--- src/rtl/i2s_pkg.sv ---
// rtl/i2s_pkg.sv - shared types and helpers for the I2S receive-side decimator
//
// Purpose: FSM state encoding, the default largest decimation exponent and the
// exponent clamp used when a block's configuration is latched.
package i2s_pkg;

   typedef enum logic [1:0] {
      IDLE    = 2'd0,
      COLLECT = 2'd1,
      HOLD    = 2'd2
   } state_t;

   localparam int DEC_MAX_LOG2 = 5;

   // Exponents above the supported maximum are treated as the maximum.
   function automatic logic [2:0] clamp_log2(input logic [2:0] d, input logic [2:0] max_log2);
      return (d > max_log2) ? max_log2 : d;
   endfunction

endpackage

--- src/rtl/i2s_pcm_decimator.sv ---
// rtl/i2s_pcm_decimator.sv - block-average decimator between the I2S sample FIFO and the bus side
//
// Purpose: pops samples from a first-word-fall-through FIFO, sums blocks of
// 2^dec_log2 samples and presents the rounded mean on a valid/ready stream.
// Ports:
//   clk, rst           clock; asynchronous active-high reset
//   en                 run enable, honoured at block boundaries
//   clr                synchronous flush of accumulator, counter and output
//   dec_log2           block size exponent, clamped to MAX_LOG2
//   is_signed          1 = two's-complement samples, 0 = unsigned
//   fifo_empty         FIFO has no word at its head
//   fifo_rdata         FIFO head word (valid while fifo_empty=0)
//   fifo_rd            pop strobe, one word per asserted cycle
//   m_valid, m_ready   output stream handshake
//   m_data             block mean
//   busy               block partially accumulated or output pending
module i2s_pcm_decimator
   import i2s_pkg::*;
#(
   parameter int DW       = 32,
   parameter int MAX_LOG2 = DEC_MAX_LOG2
) (
   input  logic          clk,
   input  logic          rst,
   input  logic          en,
   input  logic          clr,
   input  logic [2:0]    dec_log2,
   input  logic          is_signed,
   input  logic          fifo_empty,
   input  logic [DW-1:0] fifo_rdata,
   output logic          fifo_rd,
   output logic          m_valid,
   input  logic          m_ready,
   output logic [DW-1:0] m_data,
   output logic          busy
);

   // Accumulator carries MAX_LOG2 guard bits so a full block of extreme
   // samples plus the rounding bias never overflows.
   localparam int         AW    = DW + MAX_LOG2;
   localparam int         CW    = MAX_LOG2 + 1;
   localparam logic [2:0] MAX_L = 3'(MAX_LOG2);

   state_t          state;
   state_t          state_n;
   logic [AW-1:0]   acc;
   logic [CW-1:0]   cnt;
   logic [CW-1:0]   last_cnt;
   logic [2:0]      dsh;
   logic            sgn;
   logic [AW-1:0]   sample_ext;
   logic [AW-1:0]   sum;
   logic [AW-1:0]   biased;
   logic [AW-1:0]   rounded;
   logic            latch;
   logic            finish;

   assign sample_ext = sgn ? {{MAX_LOG2{fifo_rdata[DW-1]}}, fifo_rdata}
                           : {{MAX_LOG2{1'b0}}, fifo_rdata};
   assign sum        = acc + sample_ext;
   assign last_cnt   = (CW'(1) << dsh) - CW'(1);
   assign busy       = ((state == COLLECT) && (cnt != '0)) || m_valid;

   // Round half up, then divide; the shift is arithmetic for signed blocks so
   // negative means floor correctly after the bias is added.
   always_comb begin
      biased  = sum;
      rounded = sum;
      if (dsh != 3'd0) begin
         biased  = sum + (AW'(1) << (dsh - 3'd1));
         rounded = sgn ? AW'($signed(biased) >>> dsh) : (biased >> dsh);
      end
   end

   always_comb begin
      state_n = state;
      fifo_rd = 1'b0;
      latch   = 1'b0;
      finish  = 1'b0;
      if (clr) begin
         state_n = IDLE;
      end else begin
         case (state)
            IDLE: begin
               if (en) begin
                  state_n = COLLECT;
                  latch   = 1'b1;
               end
            end
            COLLECT: begin
               // Stopping is only allowed on a block boundary; a started
               // block always runs to completion.
               if (!en && (cnt == '0)) begin
                  state_n = IDLE;
               end else if (!fifo_empty) begin
                  fifo_rd = 1'b1;
                  if (cnt == last_cnt) begin
                     finish  = 1'b1;
                     state_n = HOLD;
                  end
               end
            end
            HOLD: begin
               if (m_valid && m_ready) begin
                  state_n = en ? COLLECT : IDLE;
                  latch   = en;
               end
            end
            default: state_n = IDLE;
         endcase
      end
   end

   always_ff @(posedge clk or posedge rst) begin
      if (rst) state <= IDLE;
      else     state <= state_n;
   end

   always_ff @(posedge clk or posedge rst) begin
      if (rst) begin
         acc     <= '0;
         cnt     <= '0;
         m_valid <= 1'b0;
         m_data  <= '0;
         dsh     <= '0;
         sgn     <= 1'b0;
      end else if (clr) begin
         acc     <= '0;
         cnt     <= '0;
         m_valid <= 1'b0;
         m_data  <= '0;
      end else begin
         if (latch) begin
            dsh <= clamp_log2(dec_log2, MAX_L);
            sgn <= is_signed;
         end
         if (fifo_rd) begin
            if (finish) begin
               m_data  <= rounded[DW-1:0];
               m_valid <= 1'b1;
               acc     <= '0;
               cnt     <= '0;
            end else begin
               acc <= sum;
               cnt <= cnt + CW'(1);
            end
         end else if (m_valid && m_ready) begin
            m_valid <= 1'b0;
         end
      end
   end

endmodule
--- config.mk ---
export PLATFORM = ihp-sg13g2
export DESIGN_NAME = i2s_pcm_decimator
export DESIGN_NICKNAME = d
export VERILOG_FILES = /design/src/rtl/i2s_pkg.sv /design/src/rtl/i2s_pcm_decimator.sv
export SDC_FILE = /design/constraint.sdc
export NUM_CORES = 1
export LEC_CHECK = 0
export ABC_CLOCK_PERIOD_IN_PS = 5000
export BUFFER_PORTS_ARGS = -buffer_cell sg13g2_buf_2
export CAP_MARGIN = 20
export CORE_MARGIN = 20
export CORE_UTILIZATION = 45
export DETAILED_ROUTE_END_ITERATION = 7
export GPL_TIMING_DRIVEN = 1
export PLACE_DENSITY_LB_ADDON = 0.12
export SLEW_MARGIN = 20
export SYNTH_ARGS = -nofsm -noshare
export SYNTH_HDL_FRONTEND = slang
export SYNTH_SLANG_ARGS = --single-unit
--- constraint.sdc ---
create_clock -name clk -period 5 [get_ports clk]
set_input_delay 0.5 -clock clk [delete_from_list [all_inputs] [get_ports clk]]
set_output_delay 0.5 -clock clk [all_outputs]
set_load 0.005 [all_outputs]
--- ihp-sg13g2_excerpts/config.mk ---
# Some lines of ihp-sg13g2/config.mk
# A value set with ?= is a default, which the design's own settings replace.
export DONT_USE_CELLS += \
sg13g2_lgcp_1 \
sg13g2_sighold \
sg13g2_slgcp_1 \
sg13g2_dfrbp_2
export IO_PLACER_V ?= Metal2
export IO_PLACER_H ?= Metal3
export CORE_MARGIN ?= 17.5
export PLACE_DENSITY ?= 0.65
export MIN_ROUTING_LAYER    ?= Metal2
export MAX_ROUTING_LAYER    ?= Metal5
--- ihp-sg13g2_excerpts/tech.lef ---
# Some lines of ihp-sg13g2/lef/sg13g2_tech.lef
LAYER Metal2
  TYPE ROUTING ;
  DIRECTION VERTICAL ;
  PITCH 0.48 ;
  WIDTH 0.20 ;
END Metal2
LAYER Metal3
  TYPE ROUTING ;
  DIRECTION HORIZONTAL ;
  PITCH 0.42 ;
  WIDTH 0.20 ;
END Metal3
LAYER Metal4
  TYPE ROUTING ;
  DIRECTION VERTICAL ;
  PITCH 0.48 ;
  WIDTH 0.20 ;
END Metal4
LAYER Metal5
  TYPE ROUTING ;
  DIRECTION HORIZONTAL ;
  PITCH 0.42 ;
  WIDTH 0.20 ;
END Metal5
# Some lines of ihp-sg13g2/lef/sg13g2_stdcell.lef
SITE CoreSite
  CLASS CORE ;
  SIZE 0.48 BY 3.78 ;
END CoreSite
--- ihp-sg13g2_excerpts/setRC.tcl ---
# Some lines of ihp-sg13g2/setRC.tcl
# kohm/um and pF/um, for estimates until the routed wires are extracted.
set_layer_rc -layer Metal2 -resistance 2.53519E-03 -capacitance 1.69121E-04
set_layer_rc -layer Metal3 -resistance 1.54329E-03 -capacitance 1.82832E-04
set_layer_rc -layer Metal4 -resistance 6.31424E-04 -capacitance 1.66454E-04
set_layer_rc -layer Metal5 -resistance 6.84051E-04 -capacitance 8.57431E-05
set_wire_rc -signal -resistance 2.07259E-03 -capacitance 1.73072E-04
set_wire_rc -clock -resistance 2.48603E-03 -capacitance 1.44812E-04
--- ihp-sg13g2_excerpts/cells.lib ---
/* Excerpt of the cell library that the flow read, with its values unchanged. It holds, for a
   selection of cell families, the type with the most total area after synthesis (run 1). It also
   covers part of the worst setup path after synthesis (run 1). Delay tables are given for some arcs
   of that path, cut to the rows and columns near its slews and loads. The other tables are samples,
   cut to their first index points. Other cells, attributes and tables are omitted. */
/* ihp-sg13g2/lib/sg13g2_stdcell_typ_1p20V_25C.lib */
library (sg13g2_stdcell_typ_1p20V_25C) {
  delay_model : table_lookup;
  capacitive_load_unit (1,pf);
  leakage_power_unit : "1pW";
  time_unit : "1ns";
  voltage_unit : "1V";
  nom_temperature : 25;
  nom_voltage : 1.2;
  operating_conditions (sg13g2_stdcell_typ_1p20V_25C) {
    process : 1;
    temperature : 25;
    voltage : 1.2;
  }
  lu_table_template (TIMING_DELAY_7x7ds1) {
    variable_1 : input_net_transition;
    variable_2 : total_output_net_capacitance;
  }
  power_lut_template (passive_POWER_7x1ds1) {
    variable_1 : input_transition_time;
  }
  cell (sg13g2_and2_1) {
    area : 9.072;
    pin (X) {
      direction : "output";
      function : "(A*B)";
      timing () {
        related_pin : "B";
        timing_sense : positive_unate;
        timing_type : combinational;
        cell_rise (TIMING_DELAY_7x7ds1) {
          index_1 ("0.0966, 0.174, 0.3294, 0.6408");
          index_2 ("0.001, 0.0234, 0.039");
          values ( \
            "0.101782, 0.171414, 0.21506", \
            "0.12286, 0.19369, 0.237393", \
            "0.153264, 0.226618, 0.270243", \
            "0.194895, 0.275986, 0.319144" \
          );
        }
      }
    }
    pin (A) {
      direction : "input";
      capacitance : 0.00254256;
    }
    pin (B) {
      direction : "input";
      capacitance : 0.00253612;
    }
  }
  cell (sg13g2_buf_8) {
    area : 23.5872;
    pin (X) {
      direction : "output";
      function : "A";
      timing () {
        related_pin : "A";
        timing_sense : positive_unate;
        timing_type : combinational;
        cell_rise (TIMING_DELAY_7x7ds1) {
          index_1 ("0.0186, 0.0966");
          index_2 ("0.001, 0.1872");
          values ( \
            "0.0558704, 0.128711", \
            "0.0936785, 0.167695" \
          );
        }
      }
    }
    pin (A) {
      direction : "input";
      capacitance : 0.00856578;
    }
  }
  cell (sg13g2_dfrbpq_1) {
    area : 48.9888;
    cell_leakage_power : 510.516;
    pin (Q) {
      direction : "output";
      function : "IQ";
    }
    pin (CLK) {
      direction : "input";
      capacitance : 0.00276968;
      internal_power () {
        rise_power (passive_POWER_7x1ds1) {
          index_1 ("0.0186, 0.0966, 0.174");
          values ( \
            "0.0110468, 0.0106605, 0.0106869" \
          );
        }
      }
    }
    pin (D) {
      direction : "input";
      capacitance : 0.00141962;
    }
    pin (RESET_B) {
      direction : "input";
      capacitance : 0.00508666;
    }
    ff (IQ,IQN) {
      clear : "RESET_B'";
      clocked_on : "CLK";
      next_state : "D";
    }
  }
  cell (sg13g2_nand2_1) {
    area : 7.2576;
    cell_leakage_power : 81.2456;
    pin (Y) {
      direction : "output";
      function : "!(A*B)";
    }
    pin (A) {
      direction : "input";
      capacitance : 0.00288593;
    }
    pin (B) {
      direction : "input";
      capacitance : 0.00297812;
    }
  }
  cell (sg13g2_nor4_2) {
    area : 21.7728;
    pin (Y) {
      direction : "output";
      function : "!(A+B+C+D)";
      timing () {
        related_pin : "B";
        timing_sense : negative_unate;
        timing_type : combinational;
        cell_rise (TIMING_DELAY_7x7ds1) {
          index_1 ("0.0186, 0.0966");
          index_2 ("0.001, 0.0468");
          values ( \
            "0.106402, 0.381209", \
            "0.131772, 0.407908" \
          );
        }
      }
    }
    pin (A) {
      direction : "input";
      capacitance : 0.00575888;
    }
    pin (B) {
      direction : "input";
      capacitance : 0.00571716;
    }
    pin (C) {
      direction : "input";
      capacitance : 0.00567206;
    }
    pin (D) {
      direction : "input";
      capacitance : 0.00553397;
    }
  }
  cell (sg13g2_o21ai_1) {
    area : 9.072;
    cell_leakage_power : 126.64;
    pin (Y) {
      direction : "output";
      function : "!((A1+A2)*B1)";
      timing () {
        related_pin : "A2";
        timing_sense : negative_unate;
        timing_type : combinational;
        cell_fall (TIMING_DELAY_7x7ds1) {
          index_1 ("0.0186, 0.0966, 0.174");
          index_2 ("0.001, 0.0234");
          values ( \
            "0.0393224, 0.133673", \
            "0.0625656, 0.168741", \
            "0.0752713, 0.197652" \
          );
        }
      }
    }
    pin (A1) {
      direction : "input";
      capacitance : 0.00337155;
    }
    pin (A2) {
      direction : "input";
      capacitance : 0.0033406;
    }
    pin (B1) {
      direction : "input";
      capacitance : 0.00320963;
    }
  }
  cell (sg13g2_or3_1) {
    area : 12.7008;
    pin (X) {
      direction : "output";
      function : "(A+B+C)";
      timing () {
        related_pin : "B";
        timing_sense : positive_unate;
        timing_type : combinational;
        cell_fall (TIMING_DELAY_7x7ds1) {
          index_1 ("0.0186, 0.0966, 0.174");
          index_2 ("0.001, 0.0234, 0.039");
          values ( \
            "0.128107, 0.203094, 0.240933", \
            "0.156272, 0.231527, 0.269774", \
            "0.177169, 0.254006, 0.292505" \
          );
        }
      }
    }
    pin (A) {
      direction : "input";
      capacitance : 0.00259423;
    }
    pin (B) {
      direction : "input";
      capacitance : 0.00252763;
    }
    pin (C) {
      direction : "input";
      capacitance : 0.00240308;
    }
  }
  cell (sg13g2_xnor2_1) {
    area : 14.5152;
    cell_leakage_power : 194.767;
    pin (Y) {
      direction : "output";
      function : "!(A^B)";
      timing () {
        related_pin : "B";
        timing_sense : non_unate;
        timing_type : combinational;
        cell_rise (TIMING_DELAY_7x7ds1) {
          index_1 ("0.0966, 0.174, 0.3294");
          index_2 ("0.001, 0.0234, 0.039");
          values ( \
            "0.0754391, 0.216223, 0.306536", \
            "0.0931871, 0.250497, 0.341779", \
            "0.117208, 0.310498, 0.410206" \
          );
        }
      }
    }
    pin (A) {
      direction : "input";
      capacitance : 0.00562179;
    }
    pin (B) {
      direction : "input";
      capacitance : 0.00508831;
    }
  }
}
[After elaboration in Yosys (flattened, before gate mapping)]
Index checks and enable logic that the tools add are counted.
Word-level totals
  register bits: 82
  logic and storage cells: 80
Operators by class
  add/subtract/negate cells: 5
  magnitude comparators: 1
  equal/unequal tests: 8
  shift operators: 4
  mux-type cells: 38
  bitwise logic cells: 1
  reductions and logical operators: 16
Operator list (number)
  32-bit 2-to-1 mux: 5
  37-bit 2-to-1 mux: 4
  37-bit adder: 2
  1-bit by 3-bit << shifter with 37-bit output, first input constant: 1
  37-bit by 3-bit >> shifter with 32-bit output: 1
  37-bit by 3-bit >>> shifter with 32-bit output: 1
  6-bit 2-to-1 mux: 3
  1-bit 2-to-1 mux: 17
  2-bit 2-to-1 mux: 6
  6-bit by 1-bit adder with 6-bit output, second input constant: 1
  6-bit equality test: 1
  6-bit logical NOT: 1
  3-bit != test, second input constant: 2
  2-bit one-hot mux with 3 select lines: 1
  2-bit AND reduction: 3
  3-bit nonzero test: 2
  6-bit nonzero test: 1
  1-bit by 3-bit << shifter with 6-bit output, first input constant: 1
  6-bit by 2-bit subtractor with 6-bit output, second input constant: 1
  4-bit by 2-bit != test with 1-bit output, second input constant: 1
  4-bit by 3-bit != test with 1-bit output, second input constant: 1
  4-bit AND reduction: 1
  2-bit nonzero test: 2
  3-bit > comparator, second input constant: 1
  11 further kinds: 13

[Longest topological paths before layout]
Gate-level depths: netlist (run 1).
  word-level depth: 11
  gate-level depth with buffers: 23

[Least setup slack after synthesis (run 1)]
OpenSTA, ideal clock, no wires.
  path type: input port to flip-flop
  start point: in fifo_rdata[12]
  end point: reg m_data[30]
  library setup time: 123 ps
  arrival: 3264 ps
  data required time: 4877 ps
  slack: 1613 ps
  cell stages on the path: 21
  buffers on the path: 6
  cells stage by stage: buf_2 xnor2_1 or3_1 buf_1 nand2b_1 or4_1 buf_2 and4_1 nor4_1 xnor2_1 nand4_1 buf_1 nor4_2 nand4_1 buf_4 nor4_2 and2_1 buf_8 xnor2_1 a221oi_1 o21ai_1
On the way
  longest elaborated chain between the ends: 9
  elaborated cells on any way between the ends: 10
  those cells by class: 2 x add/sub; 2 x shift; 6 x mux
RTL lines
  start, declared: RTL line i2s_pcm_decimator.sv:30  | input logic [DW-1:0] fifo_rdata,
  37-bit 2-to-1 mux (*): RTL line i2s_pcm_decimator.sv:58  | assign sample_ext = sgn ? {{MAX_LOG2{fifo_rdata[DW-1]}}, fifo_rdata}
  37-bit adder (*): RTL line i2s_pcm_decimator.sv:60  | assign sum = acc + sample_ext;
  37-bit adder: RTL line i2s_pcm_decimator.sv:70  | biased = sum + (AW'(1) << (dsh - 3'd1));
  37-bit by 3-bit >> shifter with 32-bit output / 37-bit by 3-bit >>> shifter with 32-bit output (equally long branches): RTL line i2s_pcm_decimator.sv:71  | rounded = sgn ? AW'($signed(biased) >>> dsh) : (biased >> dsh);
  32-bit 2-to-1 mux: RTL line i2s_pcm_decimator.sv:71
  32-bit 2-to-1 mux (*): RTL line i2s_pcm_decimator.sv:69  | if (dsh != 3'd0) begin
  32-bit 2-to-1 mux (*): RTL line i2s_pcm_decimator.sv:138  | if (finish) begin
  32-bit 2-to-1 mux (*): RTL line i2s_pcm_decimator.sv:137  | if (fifo_rd) begin
  32-bit 2-to-1 mux (*): RTL line i2s_pcm_decimator.sv:127  | end else if (clr) begin
  end signal, assigned: RTL line i2s_pcm_decimator.sv:139  | m_data <= rounded[DW-1:0];
  end, declared: RTL line i2s_pcm_decimator.sv:34  | output logic [DW-1:0] m_data,
Mark *: on every way between the ends. The rest lies on a longest branch, timed or not. The select of a mux whose other input is x is not followed.
A chain may end at the register's enable or synchronous reset.

[Worst setup path after layout (run 1)]
  start point: in fifo_rdata[0]
  end point: reg m_data[30]
The elaborated chain is that of the path after synthesis.

[Cells and area after synthesis (run 1), for the excerpt's cell types]
Instances and area
  dfrbpq_1: number 82, total area 4017.1 µm²
  o21ai_1: number 155, total area 1406.2 µm²
  nand2_1: number 156, total area 1132.2 µm²
  xnor2_1: number 65, total area 943.5 µm²
  and2_1: number 37, total area 335.7 µm²
  or3_1: number 10, total area 127.0 µm²
  nor4_2: number 4, total area 87.1 µm²
  buf_8: number 3, total area 70.8 µm²
  types not in the excerpt (27): number 833, total area 8153.8 µm²
  total: number 1345, total area 16273.3 µm²

[Cell delays on the worst setup path before layout (run 1)]
OpenSTA, ideal clock, no wires.
Launch
  path type: input port to flip-flop
  input arrival: 0.5000 ns
Arcs
  buf_2: pins A -> X, edges fall -> fall, input transition 0.0000 ns, fanout 8, output load 0.0224 pF, arc delay 0.0810 ns, output arrival 0.5810 ns
  xnor2_1: pins B -> Y, edges fall -> fall, input transition 0.0462 ns, fanout 2, output load 0.0076 pF, arc delay 0.1102 ns, output arrival 0.6912 ns
  or3_1: pins B -> X, edges fall -> fall, input transition 0.0671 ns, fanout 1, output load 0.0022 pF, arc delay 0.1498 ns, output arrival 0.8410 ns
  buf_1: pins A -> X, edges fall -> fall, input transition 0.0334 ns, fanout 5, output load 0.0140 pF, arc delay 0.0910 ns, output arrival 0.9320 ns
  nand2b_1: pins A_N -> Y, edges fall -> fall, input transition 0.0525 ns, fanout 1, output load 0.0026 pF, arc delay 0.0834 ns, output arrival 1.0154 ns
  or4_1: pins A -> X, edges fall -> fall, input transition 0.0442 ns, fanout 1, output load 0.0026 pF, arc delay 0.2010 ns, output arrival 1.2164 ns
  buf_2: pins A -> X, edges fall -> fall, input transition 0.0409 ns, fanout 5, output load 0.0137 pF, arc delay 0.0886 ns, output arrival 1.3050 ns
  and4_1: pins B -> X, edges fall -> fall, input transition 0.0348 ns, fanout 3, output load 0.0094 pF, arc delay 0.0984 ns, output arrival 1.4034 ns
  nor4_1: pins B -> Y, edges fall -> rise, input transition 0.0431 ns, fanout 2, output load 0.0102 pF, arc delay 0.2288 ns, output arrival 1.6322 ns
  xnor2_1: pins B -> Y, edges rise -> rise, input transition 0.2339 ns, fanout 3, output load 0.0117 pF, arc delay 0.1842 ns, output arrival 1.8165 ns
  nand4_1: pins D -> Y, edges rise -> fall, input transition 0.1560 ns, fanout 1, output load 0.0022 pF, arc delay 0.1326 ns, output arrival 1.9491 ns
  buf_1: pins A -> X, edges fall -> fall, input transition 0.0802 ns, fanout 5, output load 0.0207 pF, arc delay 0.1281 ns, output arrival 2.0772 ns
  nor4_2: pins B -> Y, edges fall -> rise, input transition 0.0725 ns, fanout 6, output load 0.0177 pF, arc delay 0.2246 ns, output arrival 2.3018 ns
  nand4_1: pins A -> Y, edges rise -> fall, input transition 0.2106 ns, fanout 1, output load 0.0036 pF, arc delay 0.1316 ns, output arrival 2.4334 ns
  buf_4: pins A -> X, edges fall -> fall, input transition 0.1064 ns, fanout 5, output load 0.0177 pF, arc delay 0.1148 ns, output arrival 2.5482 ns
  nor4_2: pins B -> Y, edges fall -> rise, input transition 0.0315 ns, fanout 5, output load 0.0173 pF, arc delay 0.2085 ns, output arrival 2.7567 ns
  and2_1: pins B -> X, edges rise -> rise, input transition 0.2096 ns, fanout 1, output load 0.0087 pF, arc delay 0.1544 ns, output arrival 2.9111 ns
  buf_8: pins A -> X, edges rise -> rise, input transition 0.0548 ns, fanout 4, output load 0.0147 pF, arc delay 0.0788 ns, output arrival 2.9900 ns
  xnor2_1: pins B -> Y, edges rise -> fall, input transition 0.0226 ns, fanout 1, output load 0.0030 pF, arc delay 0.0514 ns, output arrival 3.0414 ns
  a221oi_1: pins A2 -> Y, edges fall -> rise, input transition 0.0520 ns, fanout 1, output load 0.0035 pF, arc delay 0.1542 ns, output arrival 3.1956 ns
  o21ai_1: pins A2 -> Y, edges rise -> fall, input transition 0.1184 ns, fanout 1, output load 0.0014 pF, arc delay 0.0683 ns, output arrival 3.2638 ns
End of the path
  arrival: 3.2638 ns
  data required time: 4.8766 ns
  slack: 1.6127 ns

==> flow_metrics.tcl, run 1 <==
set metrics [dict create \
    outcome "finished with violations" \
    violations "max-fanout violations" \
    grtUsageTotal 0.1015 \
    yosysWarnings 1 \
    nWellTaps 0 \
    ant_nets 0 \
    drt_iter0_markers 620 \
    syn_inst 1345 \
    synth_ff_type "dfrbpq_1" \
    worstSetupPathType "primary input to register" \
    cts_buffer_depth 2 \
    hpwl_microns 31910 \
    dr_wl_metal4_microns 1465 \
    switching_power_mw 0.6319 \
    relSlewSlack 0.8027 \
    whs_path_depth 2 \
    initial_core_util 0.4634 \
    die-area_sq_um 52980 \
    finalSetupTns_ns 0 \
    synthToLayoutAreaGrowth_pct 6.957 \
    drv_slew 0 \
    synth.most_common_cell "nand2_1" \
    synth_cell_type_count 35 \
    crit_path_start_kind "primary input" \
    holdPathEnd "m_data[11]" \
    grt_overflow_total 0 \
    reg2reg_to "m_data[30]" \
    rrSetupSlack_ns 1.03 \
    finalCriticalPeriod_ns 3.992 \
    io_buffer_count 76 \
    wl_metal2_microns 20870 \
    yosys-top-cells-count "nand2_1, o21ai_1, nor2_1" \
    insertion_delay_ns 0.30 \
    synth_nets 1387 \
    drive_above_1_share 0.07334 \
    yosys.area.top_type_share 0.2469 \
    min_from "m_data[11]" \
    ir_worst_vdd_v 0.007337 \
    regArea_sq_um 4017 \
    rows 49 \
    netlist_area_sq_um 16280 \
    path_cells "buf_2, nand2_2, o21ai_1, o21ai_1, a221oi_1, a21oi_1, nand2_1, xor2_1, nand4_1, nor4_2, nand4_1, nor4_2, and2_1, xnor2_1, a221oi_1, o21ai_1" \
    gp_congestion 0.4866 \
    worst-r2r-cell-count 15 \
    num-nets-final 1448 \
    finalSetupViolCount 0 \
    tightest_slew_ns 0.4948 \
    fin_worst_skew_ns 0.005696 \
    clock_power_share 0.330 \
    multi_input_area_sq_um 10900 \
    drc 0 \
    clkSlewWorstSetupHoldPaths_ns 0.03 \
    die_w_microns 230.2 \
    cts_tree "built" \
    p_per_area_nw_per_um2 128.5 \
    syn_avg_cell_area_sq_um 12.10 \
    crit_path_end_kind "register" \
    fp.coreArea_sq_um 35120 \
    hold_viol_final 0 \
    internal_power_mw 1.604 \
    cts_repair_resize_count 0 \
    grt_setup_unrepaired "no" \
    wl_per_cell_microns 28.17 \
    yosysSeqAreaShare 0.2469 \
    crit_path_max_fanout 7 \
    swShare 0.2824 \
    synth_seq_cells 82 \
    hold_buffers 0 \
    drv_fanout 1 \
    slowest_stage "nand4_1" \
    cp.required_ns 5.18 \
    cts_setup_buffers 0 \
    timing.final.crit_share 0.7985 \
    cts_max_level 4 \
    yosysTopAreaCell "dfrbpq_1" \
    die_h_microns 230.2 \
    cts-root-buf "buf_8" \
    routed_via_density 6.817 \
    slowest_delay_ns 0.41 \
    grt_start_max_net_pins 17 \
    diodes 0 \
    maxCapViolations 0 \
    vias 9666 \
    cts_num_sinks 82 \
    clock.fmax_mhz 250.5 \
    leakage_nw 1171 \
    stdcell_area_sq_um 17410 \
    firstDrtPassIters 5 \
    dr_wl_metal3_microns 17600 \
    crit_top_cell "o21ai_1" \
    wl_microns 39940 \
    cts_made_buffers 17 \
    combPwrFrac 0.255 \
    arrival_ns 4.17 \
    grt_pass1_vias 9484 \
    place_area_sq_um 16580 \
    antenna_found_initial 0 \
    fillCellCount 2212 \
    hold_class "register to register" \
    io_pins 77 \
    r2r_start "acc[0]" \
    grt_pass1_wl_microns 62790 \
    synthTopCellsByArea "dfrbpq_1, o21ai_1, nand2_1" \
    p_seq_frac 0.415 \
]
[power by group through the flow]
stage          clock [mW]  combinational (mW)  sequential (mW)
2_1_floorplan           0               0.430            0.926
3_3_place_gp            0               0.558            0.937
3_5_place_dp            0               0.559            0.937
4_1_cts             0.750               0.563            0.928
5_1_grt             0.780               0.632            0.930
6_report            0.739               0.569            0.929
[metrics by stage]
stage / power (mW) / utilization / instances / hold WS [ns] / worst slack (ns)
after floorplan: 1.356 / - / 1345 / 0.2682 / 1.613
after global placement: 1.494 / 0.4722 / 1387 / 0.2725 / 0.8664
after detailed placement: 1.496 / 0.4722 / 1387 / 0.2745 / 0.7192
after CTS: 2.241 / 0.4957 / 1418 / 0.2834 / 0.9844
after global routing: 2.343 / 0.4957 / 1418 / 0.3008 / 0.5689
final: 2.237 / 0.4957 / 1418 / 0.2846 / 1.008
[how the worst max path moves through the flow]
stage | from | end | slack [ns] | cells past startpoint
floorplan | fifo_rdata[12] | m_data[30] | 1.61 | 21
global placement | fifo_rdata[0] | m_data[30] | 0.87 | 16
detailed placement | fifo_rdata[0] | m_data[30] | 0.72 | 16
CTS | acc[0] | m_data[30] | 0.98 | 15
global route | acc[0] | m_data[30] | 0.57 | 15
finish | fifo_rdata[0] | m_data[30] | 1.01 | 16
[registers in the layout, summed over array words and instances (netlist names)]
register and cells:
acc 37, m_data 32, cnt 6, dsh 3
state 2, m_valid 1, sgn 1
[cells in the final DEF (no fill, tap or decap), types with 2 or more instances in the layout]
| master | Yosys | final |
|---|---|---|
| buf_2 | 12 | 76 |
| a21oi_1 | 91 | 91 |
| nand2_2 | 3 | 3 |
| nor3_1 | 49 | 49 |
| nand3_1 | 62 | 62 |
| xnor2_1 | 65 | 65 |
| or2_1 | 22 | 22 |
| a21o_1 | 36 | 36 |
| a22oi_1 | 50 | 50 |
| nand2b_1 | 27 | 27 |
| mux2_1 | 23 | 23 |
| nor4_2 | 4 | 4 |
| a221oi_1 | 35 | 35 |
| inv_1 | 56 | 70 |
| and3_1 | 10 | 10 |
| nor2_2 | 2 | 2 |
| xor2_1 | 41 | 41 |
| nand4_1 | 27 | 27 |
| nor4_1 | 17 | 17 |
| nand3b_1 | 10 | 10 |
| buf_16 | 0 | 16 |
| or3_1 | 10 | 10 |
| or4_1 | 6 | 6 |
| nor2b_1 | 15 | 15 |
| and2_1 | 37 | 37 |
| nand2_1 | 156 | 156 |
| and4_1 | 12 | 12 |
| o21ai_1 | 155 | 155 |
| buf_1 | 103 | 93 |
| nor2_1 | 112 | 112 |
| dfrbpq_1 | 82 | 82 |
[logic make-up (layout without fill, tap and decap cells)]
family,count (synthesis),in the layout,share of synthesized area
flip-flops,82,82,0.2469
AND/OR/NAND/NOR,583,583,0.3171
XOR/XNOR,106,106,0.09455
AO/OA/AOI/OAI,367,367,0.2298
buffers and inverters,183,256,0.08373
multiplexers,24,24,0.02799
[critical path, delay by kind of cell]
kind | cells | cell delay, ns
AO/OA/AOI/OAI | 6 | 1.30
buffers and inverters | 1 | 0.09
XOR/XNOR | 2 | 0.32
AND/OR/NAND/NOR | 7 | 1.93
[cell type report]
cell class | instances | area share
clock buffers | 17 | 0.04305
inverters | 56 | 0.01751
multi-input cells | 1080 | 0.6259
flip-flops and latches | 82 | 0.2308
clock inverters | 14 | 0.004378
repair buffers | 169 | 0.07838
[metal layers]
metal   up-vias  part of all wire  GRT usage
Metal1     4893                 -          -
Metal2     4530              0.52     0.2551
Metal3      243              0.44     0.1601
Metal4        0             0.037  0.0005829
Metal5        -                 0          0
(Power assumes the default switching activity.)
==> run 2, diff against run 1 <==
- ABC_CLOCK_PERIOD_IN_PS: 5000 -> 3400
- clock period: 5 -> 3.4 ns (I/O delays scaled with it)
==> run 2 against run 1 <==
Against the previous run: the flow still finishes with violations (max-fanout violations); global-route usage rose by 0.20 points; cell area rose by 3.6%; combinational power rose by 52%; cell count rose by 5.3%; sequential share of layout area fell by 0.78 points; core utilization rose by 1.8 points; die area did not move; clock-buffer cell count did not move; clock power rose by 46%; power rose by 48%; flip-flop and latch count did not move; highest routed layer unchanged.
==> flow_metrics.tcl, run 2 (same netlist as run 1, synthesis figures left out) <==
set metrics [dict create \
    fp.coreArea_sq_um 35120 \
    wl_metal2_microns 21550 \
    io_buffer_count 76 \
    crit_top_cell "buf_1" \
    diodes 0 \
    finalCriticalPeriod_ns 3.202 \
    wl_per_cell_microns 27.70 \
    crit_path_max_fanout 7 \
    cts_num_sinks 82 \
    fin_worst_skew_ns 0.02680 \
    initial_core_util 0.4634 \
    drt_iter0_markers 554 \
    maxCapViolations 0 \
    slowest_delay_ns 0.27 \
    grt_overflow_total 0 \
    largest_register_ff_count 37 \
    worst-r2r-cell-count 22 \
    tightest_slew_ns 0.4857 \
    layout_common_cells "nand2_1, o21ai_1, buf_1" \
    ir_worst_vdd_v 0.004702 \
    cts_max_level 4 \
    violations "max-fanout violations" \
    vias 10040 \
    worstSetupPathType "register to register" \
    nWellTaps 0 \
    antenna_found_initial 0 \
    wl_microns 41350 \
    regMostFlops "acc" \
    drv_slew 0 \
    gp_congestion 0.4892 \
    critPathTopFamily "simple AND/OR/NAND/NOR gates" \
    relSlewSlack 0.8063 \
    finalSetupTns_ns 0 \
    grt_start_max_net_pins 17 \
    drive_above_1_share 0.08372 \
    crit_path_end_kind "register" \
    leakage_nw 1130 \
    insertion_delay_ns 0.32 \
    top_regs "acc x37, m_data x32, cnt x6" \
    hpwl_microns 32970 \
    stdcell_area_sq_um 18040 \
    rrSetupSlack_ns 0.20 \
    timing.final.crit_share 0.9418 \
    p_per_area_nw_per_um2 184.1 \
    cp.depth 22 \
    critPathBufInv 7 \
    cts_tree "built" \
    ant_nets 0 \
    die_h_microns 230.2 \
    p_seq_frac 0.413 \
    finalSetupViolCount 0 \
    crit_path_start_kind "register" \
    synthToLayoutAreaGrowth_pct 10.81 \
    highest_layer "Metal4" \
    place_area_sq_um 17030 \
    dr_wl_metal3_microns 17900 \
    grtUsageTotal 0.1035 \
    die_w_microns 230.2 \
    io_pins 77 \
    fin_hold_ws_ns 0.1860 \
    hold_class "primary input to register" \
    mostFrequentLayoutCell "nand2_1" \
    firstDrtPassIters 4 \
    cp.required_ns 3.59 \
    dr_wl_metal4_microns 1906 \
    internal_power_mw 2.379 \
    path_cells "a22oi_1, o21ai_1, buf_2, buf_1, a221oi_1, buf_2, or4_1, nand4_1, buf_1, a21oi_1, xnor2_1, nand4_1, buf_2, buf_1, nor3_2, and4_1, xnor2_1, a221oi_1, buf_1, nand3_1, a21oi_1, nand2b_1" \
    cts_made_buffers 17 \
    slowest_stage "nand4_1" \
    clock.fmax_mhz 312.3 \
    drc 0 \
    swShare 0.2830 \
    routed_via_density 6.725 \
    arrival_ns 3.39 \
    switching_power_mw 0.9394 \
    drv_fanout 1 \
    hold_viol_final 0 \
    power_mw 3.319 \
    outcome "finished with violations" \
    clkSlewWorstSetupHoldPaths_ns 0.03 \
    grt_pass1_wl_microns 64150 \
    die-area_sq_um 52980 \
    whs_path_depth 2 \
    cts_buffer_depth 2 \
    grt_pass1_vias 9792 \
    num-nets-final 1523 \
    combPwrFrac 0.260 \
    clock_power_share 0.327 \
    cts-root-buf "buf_8" \
    rows 49 \
]
run 2: changes by cell type in the layout (fill, tap and decap cells not counted):
| cell | change |
|---|---|
| buf_1 | +62 |
| buf_2 | +12 |
| nor4_1 | -4 |
| nor4_2 | +4 |
| dfrbpq_1 | -2 |
| dfrbpq_2 | +2 |
| nor2_1 | -2 |
| nor2_2 | +2 |
| buf_4 | +1 |
run 2: power by group through the flow:
stage	Clock (mW)	Combinational (mW)	Sequential (mW)
2_1_floorplan	0	0.632	1.36
3_3_place_gp	0	0.833	1.38
3_5_place_dp	0	0.838	1.38
4_1_cts	1.10	0.846	1.37
5_1_grt	1.14	0.956	1.37
6_report	1.08	0.865	1.37
run 2: per-stage QoR:
step	instances	utilization	worst slack, ns
CTS	1480	0.5089	0.01071
global route	1493	0.5136	-0.03132
global placement	1447	0.4850	-0.01427
finish	1493	0.5136	0.1980
floorplan	1345	-	0.1727
detailed placement	1447	0.4850	-0.1316
run 2: routing by layer:
metal,GRT usage,vias up
Metal5,0,-
Metal4,0.005163,0
Metal3,0.1622,300
Metal2,0.2569,4686
Metal1,-,5054
run 2: repair_timing:
action / CTS / global route
hold endpoints to repair: 0 / 0
hold buffers: 0 / 0
gates resized for setup: 0 / 11
setup buffers: 2 / 13
setup endpoints to repair: 1 / 19
pin swaps: 1 / 14
run 2: worst reg2reg max path: cells and delay by family (launching register included):
kind | cells | stage delay (ns)
DFF | 1 | 0.24
and+or+nand+nor | 7 | 1.11
xor gates and xnor gates | 2 | 0.22
buffers and inverters | 7 | 0.79
AOI/OAI and AO/OA | 6 | 0.73
run 2: area by class of cell:
| type | instances | area, sq um |
|---|---|---|
| timing repair buffer | 244 | 1938 |
| clock inverter | 14 | 76.20 |
| multi-input combinational | 1080 | 10950 |
| inverter | 56 | 304.8 |
| sequential | 82 | 4021 |
| clock buffer | 17 | 749.3 |
| fill | 2215 | 17080 |
run 2: final timing paths:
path,end,startpoint
min in group asynchronous,m_data[11],rst
worst min register to register,m_data[8],m_data[8]
worst max-delay path,m_data[26],acc[2]
worst max register to register,m_data[26],acc[2]
worst min-delay path,cnt[2],clr
max in group asynchronous,acc[30],rst
==> run 3, diff against run 2 <==
- REMOVE_ABC_BUFFERS: default -> 1
==> run 3 against run 2 <==
Against the previous run: the run still ends with max-fanout violations unresolved; hold slack gained 0.024 ns; combinational power is essentially flat; flip-flop and latch count is the same; wire length shrank 0.46%; critical path depth shrank 3; sequential power is essentially flat; non-clock buffer count grew 11; first-iteration DRC count grew 0.72%; setup slack gained 0.019 ns; cell count grew 0.74%; cell area grew 0.23%; global-route usage shrank 0.090 points; critical path type unchanged; critical endpoint is now m_data[25]; largest cell class unchanged.
==> flow_metrics.tcl, run 3 (same netlist as run 1, synthesis figures left out) <==
set metrics [dict create \
    whs_path_depth 3 \
    finalSetupViolCount 0 \
    top_regs "acc x37, m_data x32, cnt x6" \
    nWellTaps 0 \
    slowest_delay_ns 0.28 \
    mostFrequentLayoutCell "buf_1" \
    min_from "dec_log2[2]" \
    wl_microns 41160 \
    leakage_nw 1124 \
    grt_start_max_net_pins 17 \
    drv_fanout 1 \
    hold_buffers 0 \
    wl_per_cell_microns 27.37 \
    drc 0 \
    wl_metal2_microns 21080 \
    combPwrFrac 0.261 \
    clkSlewWorstSetupHoldPaths_ns 0.03 \
    worst-r2r-cell-count 19 \
    arrival_ns 3.37 \
    finalCriticalPeriod_ns 3.183 \
    die_h_microns 230.2 \
    hpwl_microns 33110 \
    cts_tree "built" \
    largest_register_ff_count 37 \
    layout_common_cells "buf_1, nand2_1, o21ai_1" \
    routed_via_density 6.658 \
    cts_buffer_depth 2 \
    slowest_stage "nand4_1" \
    firstDrtPassIters 5 \
    violations "max-fanout violations" \
    r2r_start "acc[5]" \
    antenna_found_initial 0 \
    dr_wl_metal4_microns 1896 \
    maxCapViolations 0 \
    worstSetupPathType "register to register" \
    num-nets-final 1534 \
    clock_power_share 0.326 \
    vias 10010 \
    initial_core_util 0.4634 \
    rrSetupSlack_ns 0.22 \
    swShare 0.2805 \
    cts_max_level 4 \
    cts-root-buf "buf_8" \
    outcome "finished with violations" \
    p_seq_frac 0.412 \
    fin_worst_skew_ns 0.004803 \
    io_pins 77 \
    drive_above_1_share 0.07713 \
    dr_wl_metal3_microns 18170 \
    fp.coreArea_sq_um 35120 \
    grt_overflow_total 0 \
    grt_pass1_vias 9793 \
    ir_worst_vdd_v 0.005586 \
    p_per_area_nw_per_um2 183.1 \
    internal_power_mw 2.380 \
    regMostFlops "acc" \
    synthToLayoutAreaGrowth_pct 11.07 \
    crit_path_end_kind "register" \
    ant_nets 0 \
    fillCellCount 2220 \
    crit_path_start_kind "register" \
    die_w_microns 230.2 \
    critPathBufInv 4 \
    rows 49 \
    grtUsageTotal 0.1026 \
    timing.final.crit_share 0.9363 \
    critPathTopFamily "simple AND/OR/NAND/NOR gates" \
    drt_iter0_markers 558 \
    switching_power_mw 0.9284 \
    path_cells "nor2_1, buf_1, nor2_1, a221oi_1, or4_1, nand4_1, and4_1, nor4_1, buf_1, nand2_1, nor4_2, buf_1, nand3_1, buf_4, xnor2_1, a221oi_1, nand2_1, a21o_1, nand3_1" \
    cp.required_ns 3.59 \
    relSlewSlack 0.8284 \
    crit_path_max_fanout 8 \
    diodes 0 \
    dp_slack_ns -0.1028 \
    reg2reg_to "m_data[25]" \
    fin_util 0.5148 \
    cts_made_buffers 17 \
    setup_ws_ns 0.2166 \
    finalSetupTns_ns 0 \
    grt_pass1_wl_microns 63450 \
    hold_viol_final 0 \
    crit_top_cell "buf_1" \
    insertion_delay_ns 0.30 \
    hold_class "primary input to register" \
    tightest_slew_ns 0.4304 \
    clock.fmax_mhz 314.1 \
    holdPathEnd "dsh[2]" \
    io_buffer_count 76 \
    cts_num_sinks 82 \
    die-area_sq_um 52980 \
    cp.depth 19 \
    gp_congestion 0.5018 \
    drv_slew 0 \
]
-- run 3: changes by cell type in the layout (fill, tap and decap cells not counted) --
cell     delta
a21oi_1     -1
a21oi_2     +1
buf_1      +16
buf_2       -6
buf_4       +1
nor2_1      +2
nor2_2      -2
nor4_1      +3
nor4_2      -3
-- run 3: through the flow --
step / hold slack [ns] / area, sq um / power, mW / instances
after floorplan: 0.2682 / 15220 / 1.953 / 1218
after global placement: 0.2701 / 17100 / 2.215 / 1457
after detailed placement: 0.2750 / 17100 / 2.220 / 1457
after CTS: 0.1809 / 17940 / 3.305 / 1490
after global routing: 0.1788 / 18080 / 3.459 / 1504
final: 0.2098 / 18080 / 3.309 / 1504
-- run 3: tightest hold or removal path, cell delays in order --
cell and delay (ns):
buf_2 0.07, nand2_1 0.04, o21ai_1 0.04
-- run 3: power by group through the flow --
stage | Clock, mW | Combinational [mW] | Sequential [mW]
after global routing | 1.14 | 0.955 | 1.37
after CTS | 1.09 | 0.850 | 1.36
after global placement | 0 | 0.839 | 1.38
final | 1.08 | 0.865 | 1.36
after detailed placement | 0 | 0.844 | 1.38
after floorplan | 0 | 0.549 | 1.40
-- run 3: what timing repair did --
action / CTS / global route
endpoints found under the setup margin: 1 / 11
cloned: 0 / 0
resized for setup: 0 / 4
pin swaps: 1 / 12
setup buffers: 2 / 14
-- run 3: worst max path at each step --
| stage | from | end | slack, ns |
|---|---|---|---|
| after floorplan | dsh[0] | m_data[30] | -0.80 |
| after global placement | fifo_rdata[1] | m_data[25] | -0.04 |
| after detailed placement | fifo_rdata[1] | m_data[26] | -0.10 |
| after CTS | acc[2] | m_data[26] | 0.1 |
| after global routing | acc[4] | m_data[30] | -0.01 |
| final | acc[5] | m_data[25] | 0.22 |
-- run 3: final cells by class --
class / instances / area, sq um / area share
multi-input cells: 1080 / 10910 / 0.6036
inverters: 56 / 304.8 / 0.01686
clock inverters: 14 / 76.20 / 0.004216
flip-flops and latches: 82 / 4021 / 0.2224
clock buffers: 17 / 749.3 / 0.04145
repair buffers: 255 / 2014 / 0.1114
-- run 3: metal layers --
| layer | vias to the layer above | share of wire | GRT usage |
|---|---|---|---|
| Metal5 | - | 0.00053 | 0 |
| Metal4 | 4 | 0.046 | 0.004080 |
| Metal3 | 283 | 0.44 | 0.1652 |
| Metal2 | 4662 | 0.51 | 0.2500 |
| Metal1 | 5065 | - | - |
